Note: the PDK is modified. The flow below ran on IHP SG13G2 with a modified .lib file, in which the cells' delays, pin capacitances and power were randomly rescaled. The results are therefore not those of the original IHP SG13G2. The other PDK files (.lef, .gds, wire RC) are unchanged.

## src/rtl/branch_update_ctrl_if.sv

```systemverilog
// Resolution, predictor-update and redirect signals of the branch update sequencer.
// The slave modport is the controller's view; master is the EX/predictor side.
interface branch_update_ctrl_if #(
    parameter int WIDTH      = 4,
    parameter int ADDR_WIDTH = 32
);
    logic                  res_valid;
    logic                  res_ready;
    logic                  res_miss;
    logic [WIDTH-1:0]      res_line_index;
    logic [ADDR_WIDTH-1:0] res_pc;
    logic                  res_taken;
    logic [ADDR_WIDTH-1:0] res_target;
    logic                  res_pred_taken;
    logic [ADDR_WIDTH-1:0] res_pred_target;
    logic                  upd_stall;

    logic                  replace_en;
    logic [ADDR_WIDTH-1:0] replace_pc;
    logic [ADDR_WIDTH-1:0] replace_pc_target;
    logic                  static_branch_predict;
    logic                  fresh_en;
    logic [WIDTH-1:0]      fresh_line_index;
    logic                  dynamic_branch_predict;

    logic                  redirect_valid;
    logic [ADDR_WIDTH-1:0] redirect_pc;
    logic [31:0]           mispredict_cnt;

    modport slave (
        input  res_valid, res_miss, res_line_index, res_pc, res_taken,
               res_target, res_pred_taken, res_pred_target, upd_stall,
        output res_ready, replace_en, replace_pc, replace_pc_target,
               static_branch_predict, fresh_en, fresh_line_index,
               dynamic_branch_predict, redirect_valid, redirect_pc, mispredict_cnt
    );

    modport master (
        output res_valid, res_miss, res_line_index, res_pc, res_taken,
               res_target, res_pred_taken, res_pred_target, upd_stall,
        input  res_ready, replace_en, replace_pc, replace_pc_target,
               static_branch_predict, fresh_en, fresh_line_index,
               dynamic_branch_predict, redirect_valid, redirect_pc, mispredict_cnt
    );
endinterface

```

## src/rtl/branch_update_ctrl.sv

```systemverilog
// Purpose: queue resolved branches into predictor replace/fresh updates, merging same-PC misses; flag redirects.
// Latency: update strobe one cycle after accept (when alone and unstalled); redirect registered, one cycle.
// Backpressure: res_ready drops only when full with no pop and no merge hit; upd_stall holds the queue head.
module branch_update_ctrl #(
    parameter int WIDTH      = 4,
    parameter int ADDR_WIDTH = 32,
    parameter int DEPTH      = 4
) (
    input  logic                  clk,
    input  logic                  reset,
    branch_update_ctrl_if.slave   bus
);
    localparam int PW = $clog2(DEPTH);
    localparam int CW = PW + 1;

    typedef struct packed {
        logic                  rep;
        logic [ADDR_WIDTH-1:0] pc;
        logic [ADDR_WIDTH-1:0] target;
        logic                  taken;
        logic [WIDTH-1:0]      line_index;
    } upd_t;

    upd_t                  mem [DEPTH];
    logic [PW-1:0]         head_q;
    logic [PW-1:0]         tail_q;
    logic [CW-1:0]         count_q;
    logic                  redirect_vld_q;
    logic [ADDR_WIDTH-1:0] redirect_pc_q;
    logic [31:0]           cnt_q;

    logic                  pop;
    logic                  push;
    logic                  merge;
    logic                  merge_hit;
    logic                  ready;
    logic                  accept;
    logic                  mispredict;
    logic [DEPTH-1:0]      match_vec;
    logic [PW-1:0]         match_idx;
    upd_t                  head_e;
    upd_t                  new_e;

    assign head_e = mem[head_q];
    assign pop    = (count_q != '0) & ~bus.upd_stall;

    // An entry is live when its distance from head is below count; the head
    // leaving this cycle is excluded so the resolution is enqueued afresh.
    for (genvar g = 0; g < DEPTH; g++) begin : g_match
        logic [PW-1:0] off;
        assign off = PW'(g) - head_q;
        assign match_vec[g] = ({1'b0, off} < count_q) && mem[g].rep &&
                              (mem[g].pc == bus.res_pc) &&
                              !(pop && (PW'(g) == head_q));
    end

    always_comb begin
        match_idx = '0;
        for (int i = 0; i < DEPTH; i++) begin
            if (match_vec[i]) match_idx = PW'(i);
        end
    end

    assign merge_hit  = bus.res_miss & (|match_vec);
    assign ready      = (count_q < CW'(DEPTH)) | pop | merge_hit;
    assign accept     = bus.res_valid & ready;
    assign push       = accept & ~merge_hit;
    assign merge      = accept & merge_hit;
    assign mispredict = (bus.res_taken != bus.res_pred_taken) |
                        (bus.res_taken & (bus.res_target != bus.res_pred_target));

    always_comb begin
        new_e            = '0;
        new_e.rep        = bus.res_miss;
        new_e.pc         = bus.res_pc;
        new_e.target     = bus.res_target;
        new_e.taken      = bus.res_taken;
        new_e.line_index = bus.res_line_index;
    end

    // Entry storage needs no reset: liveness is tracked by count and pointers.
    always_ff @(posedge clk) begin
        if (push) begin
            mem[tail_q] <= new_e;
        end else if (merge) begin
            mem[match_idx].target <= bus.res_target;
            mem[match_idx].taken  <= bus.res_taken;
        end
    end

    always_ff @(posedge clk or negedge reset) begin
        if (!reset) begin
            head_q         <= '0;
            tail_q         <= '0;
            count_q        <= '0;
            redirect_vld_q <= 1'b0;
            redirect_pc_q  <= '0;
            cnt_q          <= '0;
        end else begin
            if (push) tail_q <= tail_q + 1'b1;
            if (pop)  head_q <= head_q + 1'b1;
            case ({push, pop})
                2'b10:   count_q <= count_q + 1'b1;
                2'b01:   count_q <= count_q - 1'b1;
                default: count_q <= count_q;
            endcase

            redirect_vld_q <= accept & mispredict;
            if (accept & mispredict) begin
                redirect_pc_q <= bus.res_taken ? bus.res_target
                                               : bus.res_pc + ADDR_WIDTH'(8);
                if (cnt_q != 32'hFFFF_FFFF) cnt_q <= cnt_q + 32'd1;
            end
        end
    end

    assign bus.res_ready              = ready;
    assign bus.replace_en             = pop & head_e.rep;
    assign bus.replace_pc             = head_e.pc;
    assign bus.replace_pc_target      = head_e.target;
    assign bus.static_branch_predict  = head_e.taken;
    assign bus.fresh_en               = pop & ~head_e.rep;
    assign bus.fresh_line_index       = head_e.line_index;
    assign bus.dynamic_branch_predict = head_e.taken;
    assign bus.redirect_valid         = redirect_vld_q;
    assign bus.redirect_pc            = redirect_pc_q;
    assign bus.mispredict_cnt         = cnt_q;
endmodule

```

## src/flat_wrapper.sv

```systemverilog
// flat-port wrapper written by rule: the top's interface ports become plain ports
module branch_update_ctrl_flat 
#(
    parameter int WIDTH      = 4,
    parameter int ADDR_WIDTH = 32,
    parameter int DEPTH      = 4
)
  (clk, reset, bus_res_valid, bus_res_miss, bus_res_line_index, bus_res_pc, bus_res_taken, bus_res_target, bus_res_pred_taken, bus_res_pred_target, bus_upd_stall, bus_res_ready, bus_replace_en, bus_replace_pc, bus_replace_pc_target, bus_static_branch_predict, bus_fresh_en, bus_fresh_line_index, bus_dynamic_branch_predict, bus_redirect_valid, bus_redirect_pc, bus_mispredict_cnt);
  branch_update_ctrl_if #(.WIDTH(WIDTH), .ADDR_WIDTH(ADDR_WIDTH)) bus_i ();
  input  logic clk;
  input  logic reset;
  input wire logic [$bits(bus_i.res_valid)-1:0] bus_res_valid;
  input wire logic [$bits(bus_i.res_miss)-1:0] bus_res_miss;
  input wire logic [$bits(bus_i.res_line_index)-1:0] bus_res_line_index;
  input wire logic [$bits(bus_i.res_pc)-1:0] bus_res_pc;
  input wire logic [$bits(bus_i.res_taken)-1:0] bus_res_taken;
  input wire logic [$bits(bus_i.res_target)-1:0] bus_res_target;
  input wire logic [$bits(bus_i.res_pred_taken)-1:0] bus_res_pred_taken;
  input wire logic [$bits(bus_i.res_pred_target)-1:0] bus_res_pred_target;
  input wire logic [$bits(bus_i.upd_stall)-1:0] bus_upd_stall;
  output wire logic [$bits(bus_i.res_ready)-1:0] bus_res_ready;
  output wire logic [$bits(bus_i.replace_en)-1:0] bus_replace_en;
  output wire logic [$bits(bus_i.replace_pc)-1:0] bus_replace_pc;
  output wire logic [$bits(bus_i.replace_pc_target)-1:0] bus_replace_pc_target;
  output wire logic [$bits(bus_i.static_branch_predict)-1:0] bus_static_branch_predict;
  output wire logic [$bits(bus_i.fresh_en)-1:0] bus_fresh_en;
  output wire logic [$bits(bus_i.fresh_line_index)-1:0] bus_fresh_line_index;
  output wire logic [$bits(bus_i.dynamic_branch_predict)-1:0] bus_dynamic_branch_predict;
  output wire logic [$bits(bus_i.redirect_valid)-1:0] bus_redirect_valid;
  output wire logic [$bits(bus_i.redirect_pc)-1:0] bus_redirect_pc;
  output wire logic [$bits(bus_i.mispredict_cnt)-1:0] bus_mispredict_cnt;
  assign bus_i.res_valid = bus_res_valid;
  assign bus_i.res_miss = bus_res_miss;
  assign bus_i.res_line_index = bus_res_line_index;
  assign bus_i.res_pc = bus_res_pc;
  assign bus_i.res_taken = bus_res_taken;
  assign bus_i.res_target = bus_res_target;
  assign bus_i.res_pred_taken = bus_res_pred_taken;
  assign bus_i.res_pred_target = bus_res_pred_target;
  assign bus_i.upd_stall = bus_upd_stall;
  assign bus_res_ready = bus_i.res_ready;
  assign bus_replace_en = bus_i.replace_en;
  assign bus_replace_pc = bus_i.replace_pc;
  assign bus_replace_pc_target = bus_i.replace_pc_target;
  assign bus_static_branch_predict = bus_i.static_branch_predict;
  assign bus_fresh_en = bus_i.fresh_en;
  assign bus_fresh_line_index = bus_i.fresh_line_index;
  assign bus_dynamic_branch_predict = bus_i.dynamic_branch_predict;
  assign bus_redirect_valid = bus_i.redirect_valid;
  assign bus_redirect_pc = bus_i.redirect_pc;
  assign bus_mispredict_cnt = bus_i.mispredict_cnt;
  branch_update_ctrl #(.WIDTH(WIDTH), .ADDR_WIDTH(ADDR_WIDTH), .DEPTH(DEPTH)) u_core (.clk(clk), .reset(reset), .bus(bus_i));
endmodule
```

## config.mk

```make
export PLATFORM = ihp-sg13g2
export DESIGN_NAME = branch_update_ctrl_flat
export DESIGN_NICKNAME = d
export VERILOG_FILES = /design/src/rtl/branch_update_ctrl_if.sv /design/src/rtl/branch_update_ctrl.sv /design/src/flat_wrapper.sv
export SDC_FILE = /design/constraint.sdc
export NUM_CORES = 1
export LEC_CHECK = 0
export BUFFER_PORTS_ARGS = -buffer_cell sg13g2_buf_4
export CORE_MARGIN = 30
export CORE_UTILIZATION = 56
export CTS_BUF_LIST = sg13g2_buf_8
export DETAILED_ROUTE_END_ITERATION = 10
export GPL_TIMING_DRIVEN = 1
export LIB_FILES = /design/modified/sg13g2_stdcell_typ_1p20V_25C.lib
export PLACE_DENSITY = 0.78
export SLEW_MARGIN = 25
export SYNTH_ARGS = -nofsm -noshare
export SYNTH_HDL_FRONTEND = slang
export SYNTH_SLANG_ARGS = --single-unit
```

## constraint.sdc

```tcl
create_clock -name clk -period 4.7 [get_ports clk]
set_input_delay 0.705 -clock clk [delete_from_list [all_inputs] [get_ports clk]]
set_output_delay 0.705 -clock clk [all_outputs]
set_load 0.01 [all_outputs]
```

## ihp-sg13g2_excerpts/config.mk

```make
# Some lines of ihp-sg13g2/config.mk
# The design's config.mk overrides what is set with ?=.
export DONT_USE_CELLS += \
sg13g2_lgcp_1 \
sg13g2_sighold \
sg13g2_slgcp_1 \
sg13g2_dfrbp_2
export CORE_MARGIN ?= 17.5
export PLACE_DENSITY ?= 0.65
export MIN_ROUTING_LAYER    ?= Metal2
export MAX_ROUTING_LAYER    ?= Metal5
```

## ihp-sg13g2_excerpts/tech.lef

```lef
# Some lines of ihp-sg13g2/lef/sg13g2_tech.lef
LAYER Metal1
  TYPE ROUTING ;
  DIRECTION HORIZONTAL ;
  PITCH 0.42 ;
  WIDTH 0.16 ;
END Metal1
LAYER Metal2
  TYPE ROUTING ;
  DIRECTION VERTICAL ;
  PITCH 0.48 ;
  WIDTH 0.20 ;
END Metal2
LAYER Metal3
  TYPE ROUTING ;
  DIRECTION HORIZONTAL ;
  PITCH 0.42 ;
  WIDTH 0.20 ;
END Metal3
LAYER Metal4
  TYPE ROUTING ;
  DIRECTION VERTICAL ;
  PITCH 0.48 ;
  WIDTH 0.20 ;
END Metal4
LAYER Metal5
  TYPE ROUTING ;
  DIRECTION HORIZONTAL ;
  PITCH 0.42 ;
  WIDTH 0.20 ;
END Metal5
# Some lines of ihp-sg13g2/lef/sg13g2_stdcell.lef
SITE CoreSite
  CLASS CORE ;
  SIZE 0.48 BY 3.78 ;
END CoreSite
```

## ihp-sg13g2_excerpts/setRC.tcl

```tcl
# Some lines of ihp-sg13g2/setRC.tcl
# Resistance in kohm and capacitance in pF, per um of wire. Final timing uses extracted values instead.
set_layer_rc -layer Metal2 -resistance 2.53519E-03 -capacitance 1.69121E-04
set_layer_rc -layer Metal3 -resistance 1.54329E-03 -capacitance 1.82832E-04
set_layer_rc -layer Metal4 -resistance 6.31424E-04 -capacitance 1.66454E-04
set_layer_rc -layer Metal5 -resistance 6.84051E-04 -capacitance 8.57431E-05
set_wire_rc -signal -resistance 2.07259E-03 -capacitance 1.73072E-04
set_wire_rc -clock -resistance 2.48603E-03 -capacitance 1.44812E-04
```

## ihp-sg13g2_excerpts/modified/cells.lib

```liberty
/* modified .lib: these are not the original PDK's values */
/* An excerpt, not the whole library; the values are the modified ones that the flow read. It holds,
   for a selection of cell families, the type with the most total area after synthesis of the first
   run. Some cells of the worst setup path after synthesis of the first run are included. Some of
   that path's arcs have their delay table, with only the index points near the path's slews and
   loads. Of an arc's conditions, only those that set its delay on the path are kept. The other
   tables are samples, cut to their first index points. Other cells, attributes and tables are
   omitted. */
/* /design/modified/sg13g2_stdcell_typ_1p20V_25C.lib (modified) */
library (sg13g2_stdcell_typ_1p20V_25C) {
  delay_model : table_lookup;
  capacitive_load_unit (1,pf);
  leakage_power_unit : "1pW";
  time_unit : "1ns";
  voltage_unit : "1V";
  input_threshold_pct_fall : 50;
  input_threshold_pct_rise : 50;
  nom_voltage : 1.2;
  output_threshold_pct_fall : 50;
  output_threshold_pct_rise : 50;
  slew_lower_threshold_pct_fall : 20;
  slew_lower_threshold_pct_rise : 20;
  slew_upper_threshold_pct_fall : 80;
  slew_upper_threshold_pct_rise : 80;
  power_lut_template (POWER_7x7ds1) {
    variable_1 : input_transition_time;
    variable_2 : total_output_net_capacitance;
  }
  lu_table_template (TIMING_DELAY_7x7ds1) {
    variable_1 : input_net_transition;
    variable_2 : total_output_net_capacitance;
  }
  power_lut_template (passive_POWER_7x1ds1) {
    variable_1 : input_transition_time;
  }
  cell (sg13g2_a21o_1) {
    area : 12.7008;
    pin (X) {
      direction : "output";
      function : "((A1*A2)+B1)";
      timing () {
        related_pin : "A1";
        timing_sense : positive_unate;
        timing_type : combinational;
        when : "!B1";
        cell_fall (TIMING_DELAY_7x7ds1) {
          index_1 ("0.0186, 0.0966");
          index_2 ("0.001, 0.0234, 0.039");
          values ( \
            "0.109517, 0.185247, 0.227741", \
            "0.145078, 0.221614, 0.264317" \
          );
        }
      }
    }
    pin (A1) {
      direction : "input";
      capacitance : 0.00230994;
    }
    pin (A2) {
      direction : "input";
      capacitance : 0.00238624;
    }
    pin (B1) {
      direction : "input";
      capacitance : 0.00223689;
    }
  }
  cell (sg13g2_a21oi_1) {
    area : 9.072;
    cell_leakage_power : 82.4234;
    pin (Y) {
      direction : "output";
      function : "!((A1*A2)+B1)";
    }
    pin (A1) {
      direction : "input";
      capacitance : 0.00256183;
    }
    pin (A2) {
      direction : "input";
      capacitance : 0.00259207;
    }
    pin (B1) {
      direction : "input";
      capacitance : 0.00244655;
    }
  }
  cell (sg13g2_and4_1) {
    area : 14.5152;
    cell_leakage_power : 133.68;
    pin (X) {
      direction : "output";
      function : "(A*B*C*D)";
      timing () {
        related_pin : "A";
        timing_sense : positive_unate;
        timing_type : combinational;
        cell_rise (TIMING_DELAY_7x7ds1) {
          index_1 ("0.0186, 0.0966, 0.174");
          index_2 ("0.001, 0.0234");
          values ( \
            "0.106956, 0.184851", \
            "0.135228, 0.213768", \
            "0.158319, 0.237721" \
          );
        }
      }
    }
    pin (A) {
      direction : "input";
      capacitance : 0.0021091;
    }
    pin (B) {
      direction : "input";
      capacitance : 0.00222125;
    }
    pin (C) {
      direction : "input";
      capacitance : 0.00221716;
    }
    pin (D) {
      direction : "input";
      capacitance : 0.00222424;
    }
  }
  cell (sg13g2_buf_4) {
    area : 14.5152;
    cell_leakage_power : 182.171;
    pin (X) {
      direction : "output";
      function : "A";
      timing () {
        related_pin : "A";
        timing_sense : positive_unate;
        timing_type : combinational;
        cell_fall (TIMING_DELAY_7x7ds1) {
          index_1 ("0.0186, 0.0966");
          index_2 ("0.001, 0.0936, 0.156");
          values ( \
            "0.0674402, 0.136778, 0.175024", \
            "0.107833, 0.178259, 0.216675" \
          );
        }
      }
    }
    pin (A) {
      direction : "input";
      capacitance : 0.00329491;
    }
  }
  cell (sg13g2_dfrbpq_1) {
    area : 48.9888;
    cell_leakage_power : 423.728;
    pin (Q) {
      direction : "output";
      function : "IQ";
      timing () {
        related_pin : "CLK";
        timing_sense : non_unate;
        timing_type : rising_edge;
        cell_rise (TIMING_DELAY_7x7ds1) {
          index_1 ("0.0186, 0.0966, 0.174");
          index_2 ("0.001, 0.0234, 0.039");
          values ( \
            "0.178196, 0.252574, 0.301954", \
            "0.221027, 0.29606, 0.345573", \
            "0.250289, 0.325185, 0.374685" \
          );
        }
      }
    }
    pin (CLK) {
      direction : "input";
      capacitance : 0.00238192;
      internal_power () {
        rise_power (passive_POWER_7x1ds1) {
          index_1 ("0.0186, 0.0966, 0.174");
          values ( \
            "0.0143608, 0.0138587, 0.013893" \
          );
        }
      }
    }
    pin (D) {
      direction : "input";
      capacitance : 0.00122087;
    }
    pin (RESET_B) {
      direction : "input";
      capacitance : 0.00437453;
    }
    ff (IQ,IQN) {
      clear : "RESET_B'";
      clocked_on : "CLK";
      next_state : "D";
    }
  }
  cell (sg13g2_inv_1) {
    area : 5.4432;
    cell_leakage_power : 53.5527;
    pin (Y) {
      direction : "output";
      function : "!(A)";
      timing () {
        related_pin : "A";
        timing_sense : negative_unate;
        timing_type : combinational;
        cell_rise (TIMING_DELAY_7x7ds1) {
          index_1 ("0.0186, 0.0966, 0.174");
          index_2 ("0.001, 0.0234, 0.039");
          values ( \
            "0.0255002, 0.105272, 0.15889", \
            "0.0493934, 0.15795, 0.213704", \
            "0.0613295, 0.199677, 0.261934" \
          );
        }
      }
    }
    pin (A) {
      direction : "input";
      capacitance : 0.00255203;
    }
  }
  cell (sg13g2_mux2_1) {
    area : 18.144;
    cell_leakage_power : 197.071;
    pin (X) {
      direction : "output";
      function : "(!S*A0)+(S*A1)";
      timing () {
        related_pin : "S";
        timing_sense : negative_unate;
        timing_type : combinational;
        when : "(A0 * !A1)";
        cell_rise (TIMING_DELAY_7x7ds1) {
          index_1 ("0.0186, 0.0966, 0.174");
          index_2 ("0.001, 0.0234");
          values ( \
            "0.0889827, 0.142299", \
            "0.114625, 0.168021", \
            "0.130571, 0.183948" \
          );
        }
      }
      internal_power () {
        related_pin : "S";
        rise_power (POWER_7x7ds1) {
          index_1 ("0.0186, 0.0966");
          index_2 ("0.001, 0.0234");
          values ( \
            "0.0167013, 0.0174016", \
            "0.0165332, 0.017198" \
          );
        }
      }
    }
    pin (A0) {
      direction : "input";
      capacitance : 0.00228005;
    }
    pin (A1) {
      direction : "input";
      capacitance : 0.00236538;
    }
    pin (S) {
      direction : "input";
      capacitance : 0.00414125;
    }
  }
  cell (sg13g2_nand4_1) {
    area : 10.8864;
    cell_leakage_power : 64.1003;
    pin (Y) {
      direction : "output";
      function : "!(A*B*C*D)";
      timing () {
        related_pin : "D";
        timing_sense : negative_unate;
        timing_type : combinational;
        cell_fall (TIMING_DELAY_7x7ds1) {
          index_1 ("0.0186, 0.0966, 0.174");
          index_2 ("0.001, 0.0234");
          values ( \
            "0.098718, 0.310459", \
            "0.129465, 0.345082", \
            "0.150535, 0.372989" \
          );
        }
      }
    }
    pin (A) {
      direction : "input";
      capacitance : 0.00312942;
    }
    pin (B) {
      direction : "input";
      capacitance : 0.00328127;
    }
    pin (C) {
      direction : "input";
      capacitance : 0.00330169;
    }
    pin (D) {
      direction : "input";
      capacitance : 0.00326928;
    }
  }
  cell (sg13g2_nor4_1) {
    area : 10.8864;
    cell_leakage_power : 50.8785;
    pin (Y) {
      direction : "output";
      function : "!(A+B+C+D)";
      timing () {
        related_pin : "A";
        timing_sense : negative_unate;
        timing_type : combinational;
        cell_rise (TIMING_DELAY_7x7ds1) {
          index_1 ("0.0186, 0.0966, 0.174");
          index_2 ("0.001, 0.0234, 0.039");
          values ( \
            "0.0880612, 0.290778, 0.430137", \
            "0.107282, 0.310591, 0.450304", \
            "0.120089, 0.325266, 0.465255" \
          );
        }
      }
    }
    pin (A) {
      direction : "input";
      capacitance : 0.00253874;
    }
    pin (B) {
      direction : "input";
      capacitance : 0.00255255;
    }
    pin (C) {
      direction : "input";
      capacitance : 0.00252648;
    }
    pin (D) {
      direction : "input";
      capacitance : 0.0024077;
    }
  }
  cell (sg13g2_o21ai_1) {
    area : 9.072;
    cell_leakage_power : 58.2544;
    pin (Y) {
      direction : "output";
      function : "!((A1+A2)*B1)";
      timing () {
        related_pin : "A1";
        timing_sense : negative_unate;
        timing_type : combinational;
        cell_rise (TIMING_DELAY_7x7ds1) {
          index_1 ("0.0186, 0.0966");
          index_2 ("0.001, 0.0234");
          values ( \
            "0.0494627, 0.165484", \
            "0.0705577, 0.189464" \
          );
        }
      }
    }
    pin (A1) {
      direction : "input";
      capacitance : 0.00262981;
    }
    pin (A2) {
      direction : "input";
      capacitance : 0.00260567;
    }
    pin (B1) {
      direction : "input";
      capacitance : 0.00250351;
    }
  }
  cell (sg13g2_or3_1) {
    area : 12.7008;
    pin (X) {
      direction : "output";
      function : "(A+B+C)";
      timing () {
        related_pin : "B";
        timing_sense : positive_unate;
        timing_type : combinational;
        cell_fall (TIMING_DELAY_7x7ds1) {
          index_1 ("0.0186, 0.0966");
          index_2 ("0.001, 0.0234, 0.039");
          values ( \
            "0.162696, 0.257929, 0.305985", \
            "0.198465, 0.294039, 0.342613" \
          );
        }
      }
    }
    pin (A) {
      direction : "input";
      capacitance : 0.00272394;
    }
    pin (B) {
      direction : "input";
      capacitance : 0.00265401;
    }
    pin (C) {
      direction : "input";
      capacitance : 0.00252323;
    }
  }
  cell (sg13g2_or4_1) {
    area : 14.5152;
    cell_leakage_power : 54.608;
    pin (X) {
      direction : "output";
      function : "(A+B+C+D)";
    }
    pin (A) {
      direction : "input";
      capacitance : 0.00271724;
    }
    pin (B) {
      direction : "input";
      capacitance : 0.00262201;
    }
    pin (C) {
      direction : "input";
      capacitance : 0.00258761;
    }
    pin (D) {
      direction : "input";
      capacitance : 0.0025014;
    }
  }
  cell (sg13g2_tiehi) {
    area : 7.2576;
    cell_leakage_power : 26.1297;
    pin (L_HI) {
      direction : "output";
      function : "1";
    }
  }
  cell (sg13g2_xnor2_1) {
    area : 14.5152;
    cell_leakage_power : 112.965;
    pin (Y) {
      direction : "output";
      function : "!(A^B)";
      timing () {
        related_pin : "A";
        timing_sense : positive_unate;
        timing_type : combinational;
        when : "B";
        cell_rise (TIMING_DELAY_7x7ds1) {
          index_1 ("0.0186, 0.0966");
          index_2 ("0.001, 0.0234");
          values ( \
            "0.0721956, 0.139494", \
            "0.102871, 0.171144" \
          );
        }
      }
      internal_power () {
        related_pin : "B";
        rise_power (POWER_7x7ds1) {
          index_1 ("0.0186, 0.0966");
          index_2 ("0.001, 0.0234, 0.039");
          values ( \
            "0.00803421, 0.00800082, 0.00781854", \
            "0.00769364, 0.00785287, 0.00781418" \
          );
        }
      }
    }
    pin (A) {
      direction : "input";
      capacitance : 0.00449743;
    }
    pin (B) {
      direction : "input";
      capacitance : 0.00407065;
    }
  }
}
```

# results with the modified .lib
== Word level (Yosys, flattened, before mapping) ==
Memory sizes are Yosys's and may differ from the RTL's.
Cells that the tools add are included.
Word-level totals
  register bits after elaboration: 72
  bits in writable memories: 280
  input port bits: 107
  output and inout bits: 138
  logic and storage cells: 88
  memories: 1
Operators by class
  add/sub/neg operators: 10
  magnitude comparators: 5
  eq/ne operators: 12
  multiplexer cells: 13
  bitwise gates (word level): 15
  reductions and logical operators: 26
Memory list
  u_core.mem: words 4, width 70, read ports 5, clocked after memory_dff 0, write ports 1, RTL line branch_update_ctrl.sv:24  | upd_t mem [DEPTH];
Operators by type and width (count)
  $eq A32 B32 Y1: 4
  $mux W70: 1
  $reduce_or A70 Y1: 1
  $add A32 B1 Y32 const B: 1
  $add A32 B4 Y32 const B: 1
  $mux W32: 1
  $ne A32 B32 Y1: 1
  $ne A32 B32 Y1 const B: 1
  $logic_and A1 B1 Y1: 16
  $lt A2 B3 Y1: 4
  $and A1 B1 Y1: 9
  $mux W2: 4
  $mux W1: 6
  $pmux W3 S2: 1
  $add A2 B1 Y2 const B: 2
  $eq A2 B2 Y1 const A: 2
  $logic_not A1 Y1: 4
  $reduce_or A4 Y1: 1
  $sub A1 B2 Y2 const A: 2
  $sub A2 B2 Y2 const A: 2
  $add A3 B1 Y3 const B: 1
  $lt A3 B3 Y1 const B: 1
  $not A1 Y1: 3
  $or A1 B1 Y1: 3
  other kinds (9): 9

== Longest topological paths before layout ==
Gate-level depths: netlist of the first run.
  depth after elaboration: 15
  mapped depth: 15
  depth with buffers taken out: 8

== Worst setup path after synthesis of the first run ==
OpenSTA, ideal clock, no wires.
  kind: input to register
  start: input port bus_res_pc[18]
  end: memory u_core.mem[1][58] (netlist bit)
  setup time: 132 ps
  arrival time: 2395 ps
  required time: 4568 ps
  setup slack: 2173 ps
  stages: 14
  buffers on the path: 6
  cells stage by stage: buf_2 xnor2_1 nand4_1 or3_1 or4_1 a21o_1 buf_4 a221oi_1 buf_2 nand3_1 buf_4 buf_16 buf_16 mux2_1
On the way
  cells in the longest elaborated chain, start to end: 13
  elaborated cells on any way between the ends: 30
  those cells by class: eq/ne: 4; mux: 10; bitwise: 6; reduce/logical: 10
RTL lines
  start: declaration: RTL line flat_wrapper.sv:15  | input wire logic [$bits(bus_i.res_pc)-1:0] bus_res_pc;
  $eq A32 B32 Y1: RTL line branch_update_ctrl.sv:53  | (mem[g].pc == bus.res_pc) &&
  $logic_and A1 B1 Y1: RTL line branch_update_ctrl.sv:52  | assign match_vec[g] = ({1'b0, off} < count_q) && mem[g].rep &&
  $logic_and A1 B1 Y1: RTL line branch_update_ctrl.sv:53
  $reduce_or A4 Y1: RTL line branch_update_ctrl.sv:64  | assign merge_hit = bus.res_miss & (|match_vec);
  $and A1 B1 Y1: RTL line branch_update_ctrl.sv:64
  $or A1 B1 Y1: RTL line branch_update_ctrl.sv:65  | assign ready = (count_q < CW'(DEPTH)) | pop | merge_hit;
  $and A1 B1 Y1: RTL line branch_update_ctrl.sv:66  | assign accept = bus.res_valid & ready;
  $and A1 B1 Y1: RTL line branch_update_ctrl.sv:68  | assign merge = accept & merge_hit;
  $mux W1: RTL line branch_update_ctrl.sv:85  | end else if (merge) begin
  $mux W1: RTL line branch_update_ctrl.sv:83  | if (push) begin
  $mux W1 (implied by the code): RTL line branch_update_ctrl.sv:86, branch_update_ctrl.sv:87
  $reduce_or A70 Y1 (no source line)
  $mux W2 (no source line)
  end: declaration: RTL line branch_update_ctrl.sv:24
Several ways; a longest one is shown, not always the timed one.

== Worst setup path after layout of the first run ==
  start: input port bus_res_pc[24]
  end: memory u_core.mem[1][53] (netlist bit)
Same word-level chain as after synthesis.

== Use of the excerpt's cells after synthesis of the first run ==
Instances and area
  dfrbpq_1: count 352, total area 17244.1 µm²
  mux2_1: count 308, total area 5588.4 µm²
  xnor2_1: count 117, total area 1698.3 µm²
  buf_4: count 49, total area 711.2 µm²
  nand4_1: count 64, total area 696.7 µm²
  nor4_1: count 46, total area 500.8 µm²
  o21ai_1: count 38, total area 344.7 µm²
  and4_1: count 9, total area 130.6 µm²
  inv_1: count 24, total area 130.6 µm²
  a21oi_1: count 14, total area 127.0 µm²
  a21o_1: count 6, total area 76.2 µm²
  or4_1: count 4, total area 58.1 µm²
  or3_1: count 4, total area 50.8 µm²
  tiehi: count 1, total area 7.3 µm²
  types not in the excerpt (19): count 507, total area 7554.9 µm²
  all cells: count 1543, total area 34919.7 µm²

== Worst setup path after synthesis of the first run, arc by arc ==
OpenSTA, ideal clock, no wires.
Start of the path
  kind: input to register
  arrival at the input port: 0.7050 ns
Arc by arc
  buf_2: pins A->X, edges rise->rise, input transition 0.0000 ns, fanout 3, load capacitance 0.0168 pF, cell delay 0.0769 ns, output arrival 0.7819 ns
  xnor2_1: pins A->Y, edges rise->rise, input transition 0.0486 ns, fanout 1, load capacitance 0.0034 pF, cell delay 0.0913 ns, output arrival 0.8732 ns
  nand4_1: pins D->Y, edges rise->fall, input transition 0.0614 ns, fanout 1, load capacitance 0.0026 pF, cell delay 0.1310 ns, output arrival 1.0042 ns
  or3_1: pins B->X, edges fall->fall, input transition 0.0919 ns, fanout 1, load capacitance 0.0025 pF, cell delay 0.2029 ns, output arrival 1.2071 ns
  or4_1: pins C->X, edges fall->fall, input transition 0.0422 ns, fanout 2, load capacitance 0.0047 pF, cell delay 0.2393 ns, output arrival 1.4464 ns
  a21o_1: pins A1->X, edges fall->fall, input transition 0.0605 ns, fanout 1, load capacitance 0.0032 pF, cell delay 0.1360 ns, output arrival 1.5823 ns
  buf_4: pins A->X, edges fall->fall, input transition 0.0343 ns, fanout 4, load capacitance 0.0099 pF, cell delay 0.0823 ns, output arrival 1.6646 ns
  a221oi_1: pins B2->Y, edges fall->rise, input transition 0.0253 ns, fanout 1, load capacitance 0.0024 pF, cell delay 0.1452 ns, output arrival 1.8098 ns
  buf_2: pins A->X, edges rise->rise, input transition 0.1189 ns, fanout 3, load capacitance 0.0091 pF, cell delay 0.1222 ns, output arrival 1.9320 ns
  nand3_1: pins C->Y, edges rise->fall, input transition 0.0376 ns, fanout 1, load capacitance 0.0032 pF, cell delay 0.0911 ns, output arrival 2.0231 ns
  buf_4: pins A->X, edges fall->fall, input transition 0.0780 ns, fanout 2, load capacitance 0.0181 pF, cell delay 0.1112 ns, output arrival 2.1342 ns
  buf_16: pins A->X, edges fall->fall, input transition 0.0332 ns, fanout 10, load capacitance 0.0610 pF, cell delay 0.0872 ns, output arrival 2.2214 ns
  buf_16: pins A->X, edges fall->fall, input transition 0.0300 ns, fanout 10, load capacitance 0.0410 pF, cell delay 0.0817 ns, output arrival 2.3032 ns
  mux2_1: pins S->X, edges fall->rise, input transition 0.0259 ns, fanout 1, load capacitance 0.0012 pF, cell delay 0.0919 ns, output arrival 2.3951 ns
At the end point
  arrival time: 2.3951 ns
  required time: 4.5678 ns
  setup slack: 2.1727 ns

# results with the modified .lib
==> out/results.ini, run 1 <==
[worst_setup_path]
max_stage_delay_ns = 0.59
path_cells = buf_4, buf_1, xnor2_1, nand4_1, nor4_1, nand3_1, a21o_1, a221oi_1, nand3_1, buf_2, buf_1, mux2_1
worstSetupStartpointType = input port
crit_required_ns = 4.88
endpoint_kind = register
worstPathArrival_ns = 3.62
slowest_stage = nand3_1
cp_max_fo = 7
path_class = in -> reg

[yosys]
synth_top_cells_by_count = dfrbpq_1, mux2_1, xnor2_1
synth.area.top_cells = dfrbpq_1, mux2_1, mux4_1
yosysMostFrequentCell = dfrbpq_1
syn_area_per_cell_um2 = 22.6
synth_area_mm2 = 0.0349
yosysUniqueCellTypes = 33
ys.flop_type = dfrbpq_1
synth_top_cell_area_share_pct = 49.4
synth-seq-cells = 352
synth-seq-area-share_pct = 49.4
yosys_warnings = 1
yosysTopAreaCell = dfrbpq_1
synthCells = 1543

[power]
vdd_ir_drop_max_uv = 6280
leakage_nw = 849
p_total_mw = 16.6
powerDensity_mw_per_mm2 = 409

[drt]
num_vias = 13355
wl_metal4_mm = 4.75
first_iter_violations = 1090
wl_metal3_mm = 35.7
first_pass_iters = 5
wl_per_cell_um = 38.6
drt-metal2-wl_mm = 39.6
postRouteAntennaNets = 0
routed_via_density = 6.43
routed_wl_mm = 80.1
drc_errors = 0

[timing]
setup_violations = 0
min_period_ns = 3.44
hold_viol = 0
fin_skew_ns = 0.0141
period_share_pct = 73.2
rsz0062_at_grt = no
worst_hold_slack_ns = 0.317
max_slew.worst_pin.slew_ns = 0.869
final-max-slew-violation-count = 0
max_freq_mhz = 291
maxSlewHeadroom_pct = 65.3
setup_ws_ns = 1.26
tns_ns = 0
drv_fanout = 0

[clock_tree]
cts_tree = built
holdBufCountCts = 0
cts_root_buf = buf_8
htree_levels = 3
postCtsResizedCells = 0
clock_latency_ns = 0.32
cts.sink_count = 352
cts-buffers-inserted = 54
postCtsSetupBuffers = 0
path_clk_slew_ns = 0.03
cts_buffer_depth = 3

[die]
tap_cells = 0
die_y_um = 310
core_mm2 = 0.0612
io_pins = 245
fp-row-count = 65
start_util_pct = 57.1
die-width_um = 310
die-area_mm2 = 0.0959

[cells_and_area]
nets = 2181
antenna_cells = 0
drive_gt1_share_pct = 14.7
final_cells = 2078
syn_to_final_growth_pct = 15.9

[status]
status = finished clean

[grt]
grt_pass1_vias = 14143
grtUsageTotal_pct = 10.6
antenna_found_initial = 0
grt_max_degree = 9
grt_pass1_wl_mm = 116
overflow = 0

[placement]
io_buffers = 244
preCtsSetupSlack_ns = 1.05
dpl.cell_count = 2018
globalplace.congestion = 0.573
hpwl_mm = 65.6

[hold_path]
hp-class = reg -> reg

[run]
cap_violations = 0

## routing by layer
layer	vias to the layer above	global-route usage [%]	share of wire, %
Metal5	-	0	0.069
Metal4	14	1.15	5.9
Metal3	479	17.1	45
Metal2	6252	25.0	49
Metal1	6610	-	-
## sequential cells by signal, indices dropped and copies added, names as in the netlist
register and flops:
u_core.bus.redirect_valid 1, u_core.mem 280, u_core.bus.redirect_pc 32, u_core.bus.mispredict_cnt 32, u_core.count_q 3, u_core.head_q 2
u_core.tail_q 2
## worst max-delay path, delay by kind of cell
kind,cells,cell delay [ns]
compound gates,2,0.54
xor+xnor,1,0.28
buf+inv,4,0.77
mux,1,0.13
simple gates,4,1.18
## kinds of logic after synthesis
logic type             synth area share, %
multiplexers                          23.6
flip-flops                            49.4
AND/OR/NAND/NOR                       8.47
XOR/XNOR                              9.19
buffers and inverters                 7.30
AO/OA/AOI/OAI                         1.99
other                               0.0208
## worst paths after layout
kind | slack (ns) | end | depth (start not counted) | start
worst min-delay path | 0.32 | u_core.mem[0][11] | 1 | u_core.mem[0][11]
min in group asynchronous | 0.58 | u_core.bus.mispredict_cnt[14] | 1 | reset
worst max-delay path | 1.26 | u_core.mem[1][53] | 12 | bus_res_pc[24]
worst max register to register | 1.48 | u_core.mem[1][53] | 11 | u_core.head_q[0]
worst min register to register | 0.32 | u_core.mem[0][11] | 1 | u_core.mem[0][11]
max in group asynchronous | 3.11 | u_core.bus.mispredict_cnt[3] | 5 | reset
## placed cells by master, fill, tap and decap left out, types with 20 or more instances in the layout
cell,n
inv_1,26
buf_4,244
nor4_1,46
dfrbpq_1,352
nand4_1,64
tiehi,280
nand2_1,60
xnor2_1,117
o21ai_1,38
nor3_1,20
buf_1,138
mux4_1,70
nand3_1,41
mux2_1,308
xor2_1,104
buf_8,57
## metrics by stage
stage	area [um^2]	utilization [%]
floorplan	36900	-
global placement	39100	63.9
detailed placement	39100	63.9
CTS	40500	66.1
global route	40500	66.1
finish	40500	66.1
## report_power, final
part           internal (mW)  switching, mW  total, mW
Sequential              7.64          0.605       8.24
Clock                   1.42          0.697       2.11
Combinational           4.38           1.82       6.20
## cell type report
class | instances | area (um^2)
Clock buffer | 57 | 1340
Sequential cell | 352 | 17200
Tie cell | 280 | 2030
Multi-Input combinational cell | 977 | 15100
Clock inverter | 3 | 29.0
Timing Repair Buffer | 385 | 4570
Inverter | 24 | 131
Fill cell | 2744 | 20700
No activity file was read; power rests on OpenSTA's default activity.
==> run 2: changes to the inputs <==
Settings changed: ABC_AREA from default to 1, PLACE_DENSITY 0.78 to 0.77.
Clock period 4.7 ns to 3.42 ns, I/O delays scaled along.
# results with the modified .lib
==> out/results.ini, run 2 <==
[status]
status = finished clean

[placement]
io_buffers = 244
globalplace.congestion = 0.654
hpwl_mm = 91.9
dpl.cell_count = 3233
placed_area_mm2 = 0.0431

[drt]
postRouteAntennaNets = 0
routed_via_density = 6.67
first_pass_iters = 5
drt-metal2-wl_mm = 50.1
wl_per_cell_um = 33.8
wl_metal4_mm = 11.7
wl_metal3_mm = 48.1
num_vias = 21979
first_iter_violations = 2188
routed_wl_mm = 111
drc_errors = 0

[yosys]
synth_area_mm2 = 0.0381
synth-seq-cells = 352
synth-simple-area-share_pct = 26.1
synthXorXnorAreaFrac_pct = 3.35
synth.area.top_cells = dfrbpq_1, nor2_1, a22oi_1
ys.flop_type = dfrbpq_1
synth_comb_area_leader = simple AND/OR/NAND/NOR gates
yosys_warnings = 1
synthCells = 2719
synthMuxAreaShare_pct = 0.238
synth_top_cell_area_share_pct = 45.3
synth_compound_area_share_pct = 14.4
syn_area_per_cell_um2 = 14.0
yosysMostFrequentCell = nor2_1
yosysTopAreaCell = dfrbpq_1
synth-seq-area-share_pct = 45.3
yosysUniqueCellTypes = 37
synth_top_cells_by_count = nor2_1, dfrbpq_1, nand2_1

[worst_setup_path]
crit_required_ns = 3.58
endpoint_kind = register
slowest_stage = nor3_1
worstSetupStartpointType = register
path_class = reg -> reg
path_cells = nor3_1, nor2_1, inv_2, nor2_1, nor4_1, nand4_1, o21ai_1, o21ai_1, nor2_1, nor2_1, nor2_1, nand2_1, nor2_1, buf_1, buf_1, nor2_1, a21oi_1
worstPathArrival_ns = 3.21
cp_max_fo = 8
max_stage_delay_ns = 0.35
r2r_setup_slack_ns = 0.37
cp_common_cell = nor2_1

[power]
p_total_mw = 22.4
switching_share_pct = 26.1
power_frac_seq_pct = 51.4
power.switching_mw = 5.83
pwr-share-comb_pct = 35.4
vdd_ir_drop_max_uv = 10800
intPower_mw = 16.5
power_frac_clock_pct = 13.2
powerDensity_mw_per_mm2 = 503
leakage_nw = 860

[grt]
grt_pass1_vias = 20863
antenna_found_initial = 0
grtUsageTotal_pct = 13.7
grt_max_degree = 9
overflow = 0
grt_pass1_wl_mm = 161

[timing]
hold_viol = 0
maxSlewHeadroom_pct = 84.1
rsz0062_at_grt = no
fin_skew_ns = 0.0249
max_freq_mhz = 328
drv_fanout = 0
min_period_ns = 3.05
final-max-slew-violation-count = 0
tns_ns = 0
max_slew.worst_pin.slew_ns = 0.398
period_share_pct = 89.1
setup_violations = 0

[cells_and_area]
largest_reg_flops = 280
nets = 3396
syn_to_final_growth_pct = 16.7
layout_common_cells = nor2_1, dfrbpq_1, tiehi
fin_area_mm2 = 0.0445
final_util_pct = 66.4
top_register = u_core.mem
fillers = 3421
final_cells = 3293
drive_gt1_share_pct = 11.4
antenna_cells = 0
final_common_cell = nor2_1

[clock_tree]
path_clk_slew_ns = 0.03
postCtsResizedCells = 0
cts_buffer_depth = 3
cts.sink_count = 352
cts_tree = built
cts_root_buf = buf_8
cts-buffers-inserted = 54
clock_latency_ns = 0.34
holdBufCountCts = 0
htree_levels = 3
postCtsSetupBuffers = 0

[die]
start_util_pct = 56.9
die_y_um = 321
core_mm2 = 0.0670
die-area_mm2 = 0.103
fp-row-count = 68
io_pins = 245
die-width_um = 321
tap_cells = 0

[hold_path]
hp-class = reg -> reg

[run]
cap_violations = 0

## run 2: changes by cell type in the layout (fill, tap and decap cells not counted), moves of 189 or more
cell | previous run | this run
nor2_1 | 19 | 507
a22oi_1 | 7 | 202
inv_1 | 26 | 254
nand2_1 | 60 | 264
mux2_1 | 308 | 5
a21oi_1 | 14 | 203
## run 2: per-layer routing
layer	track usage, %	share of wire (%)
Metal2	31.7	45
Metal3	21.5	43
Metal4	2.30	11
Metal5	0.252	1.3
## run 2: kinds of logic (layout without fill, tap and decap cells)
group           after synthesis  count (layout)
simple gates               1179            1179
buf+inv                     532             827
xor+xnor                     88              88
other cells                   1             280
mux                           5               5
compound gates              562             562
flops                       352             352
## run 2: path summary, 6_finish.rpt
check                                  startpoint                             to  depth (start not counted)
worst min register to register  u_core.mem[0][69]              u_core.mem[0][69]                          2
max in group asynchronous                   reset     u_core.bus.redirect_pc[26]                          4
worst max-delay path            u_core.count_q[0]              u_core.mem[0][31]                         17
worst min-delay path            u_core.mem[0][69]              u_core.mem[0][69]                          2
min in group asynchronous                   reset  u_core.bus.mispredict_cnt[18]                          1
worst max register to register  u_core.count_q[0]              u_core.mem[0][31]                         17
## run 2: through the flow
step                      hold WS [ns]  setup WS [ns]
after floorplan                  0.279           1.14
after global placement           0.289          0.302
after detailed placement         0.291          0.292
after CTS                        0.303          0.539
after global routing             0.319          0.161
final                            0.300          0.373
## run 2: worst max-delay path: cells and delay by family, from the launching register on
kind	cells	cell delay, ns
AO/OA/AOI/OAI	3	0.29
buffers and inverters	3	0.63
flip-flops	1	0.27
AND/OR/NAND/NOR	11	1.69
## run 2: area by class of cell
type                    instances  area, um^2  share of cell area [%]
clock buffers                  58        1370                    3.08
tie cells                     280        2030                    4.57
flip-flops and latches        352       17200                    38.8
multi-input cells            1834       16800                    37.8
inverters                     271        1520                    3.42
repair buffers                496        5500                    12.4
clock inverters                 2        16.3                  0.0367
## run 2: power groups by stage
stage / registers (mW) / clock network [mW] / logic [mW]
final: 11.5 / 2.96 / 7.91
after global routing: 11.6 / 3.08 / 8.49
after CTS: 11.5 / 2.95 / 7.83
after detailed placement: 11.5 / 0 / 7.78
after global placement: 11.5 / 0 / 7.62
after floorplan: 10.9 / 0 / 4.69
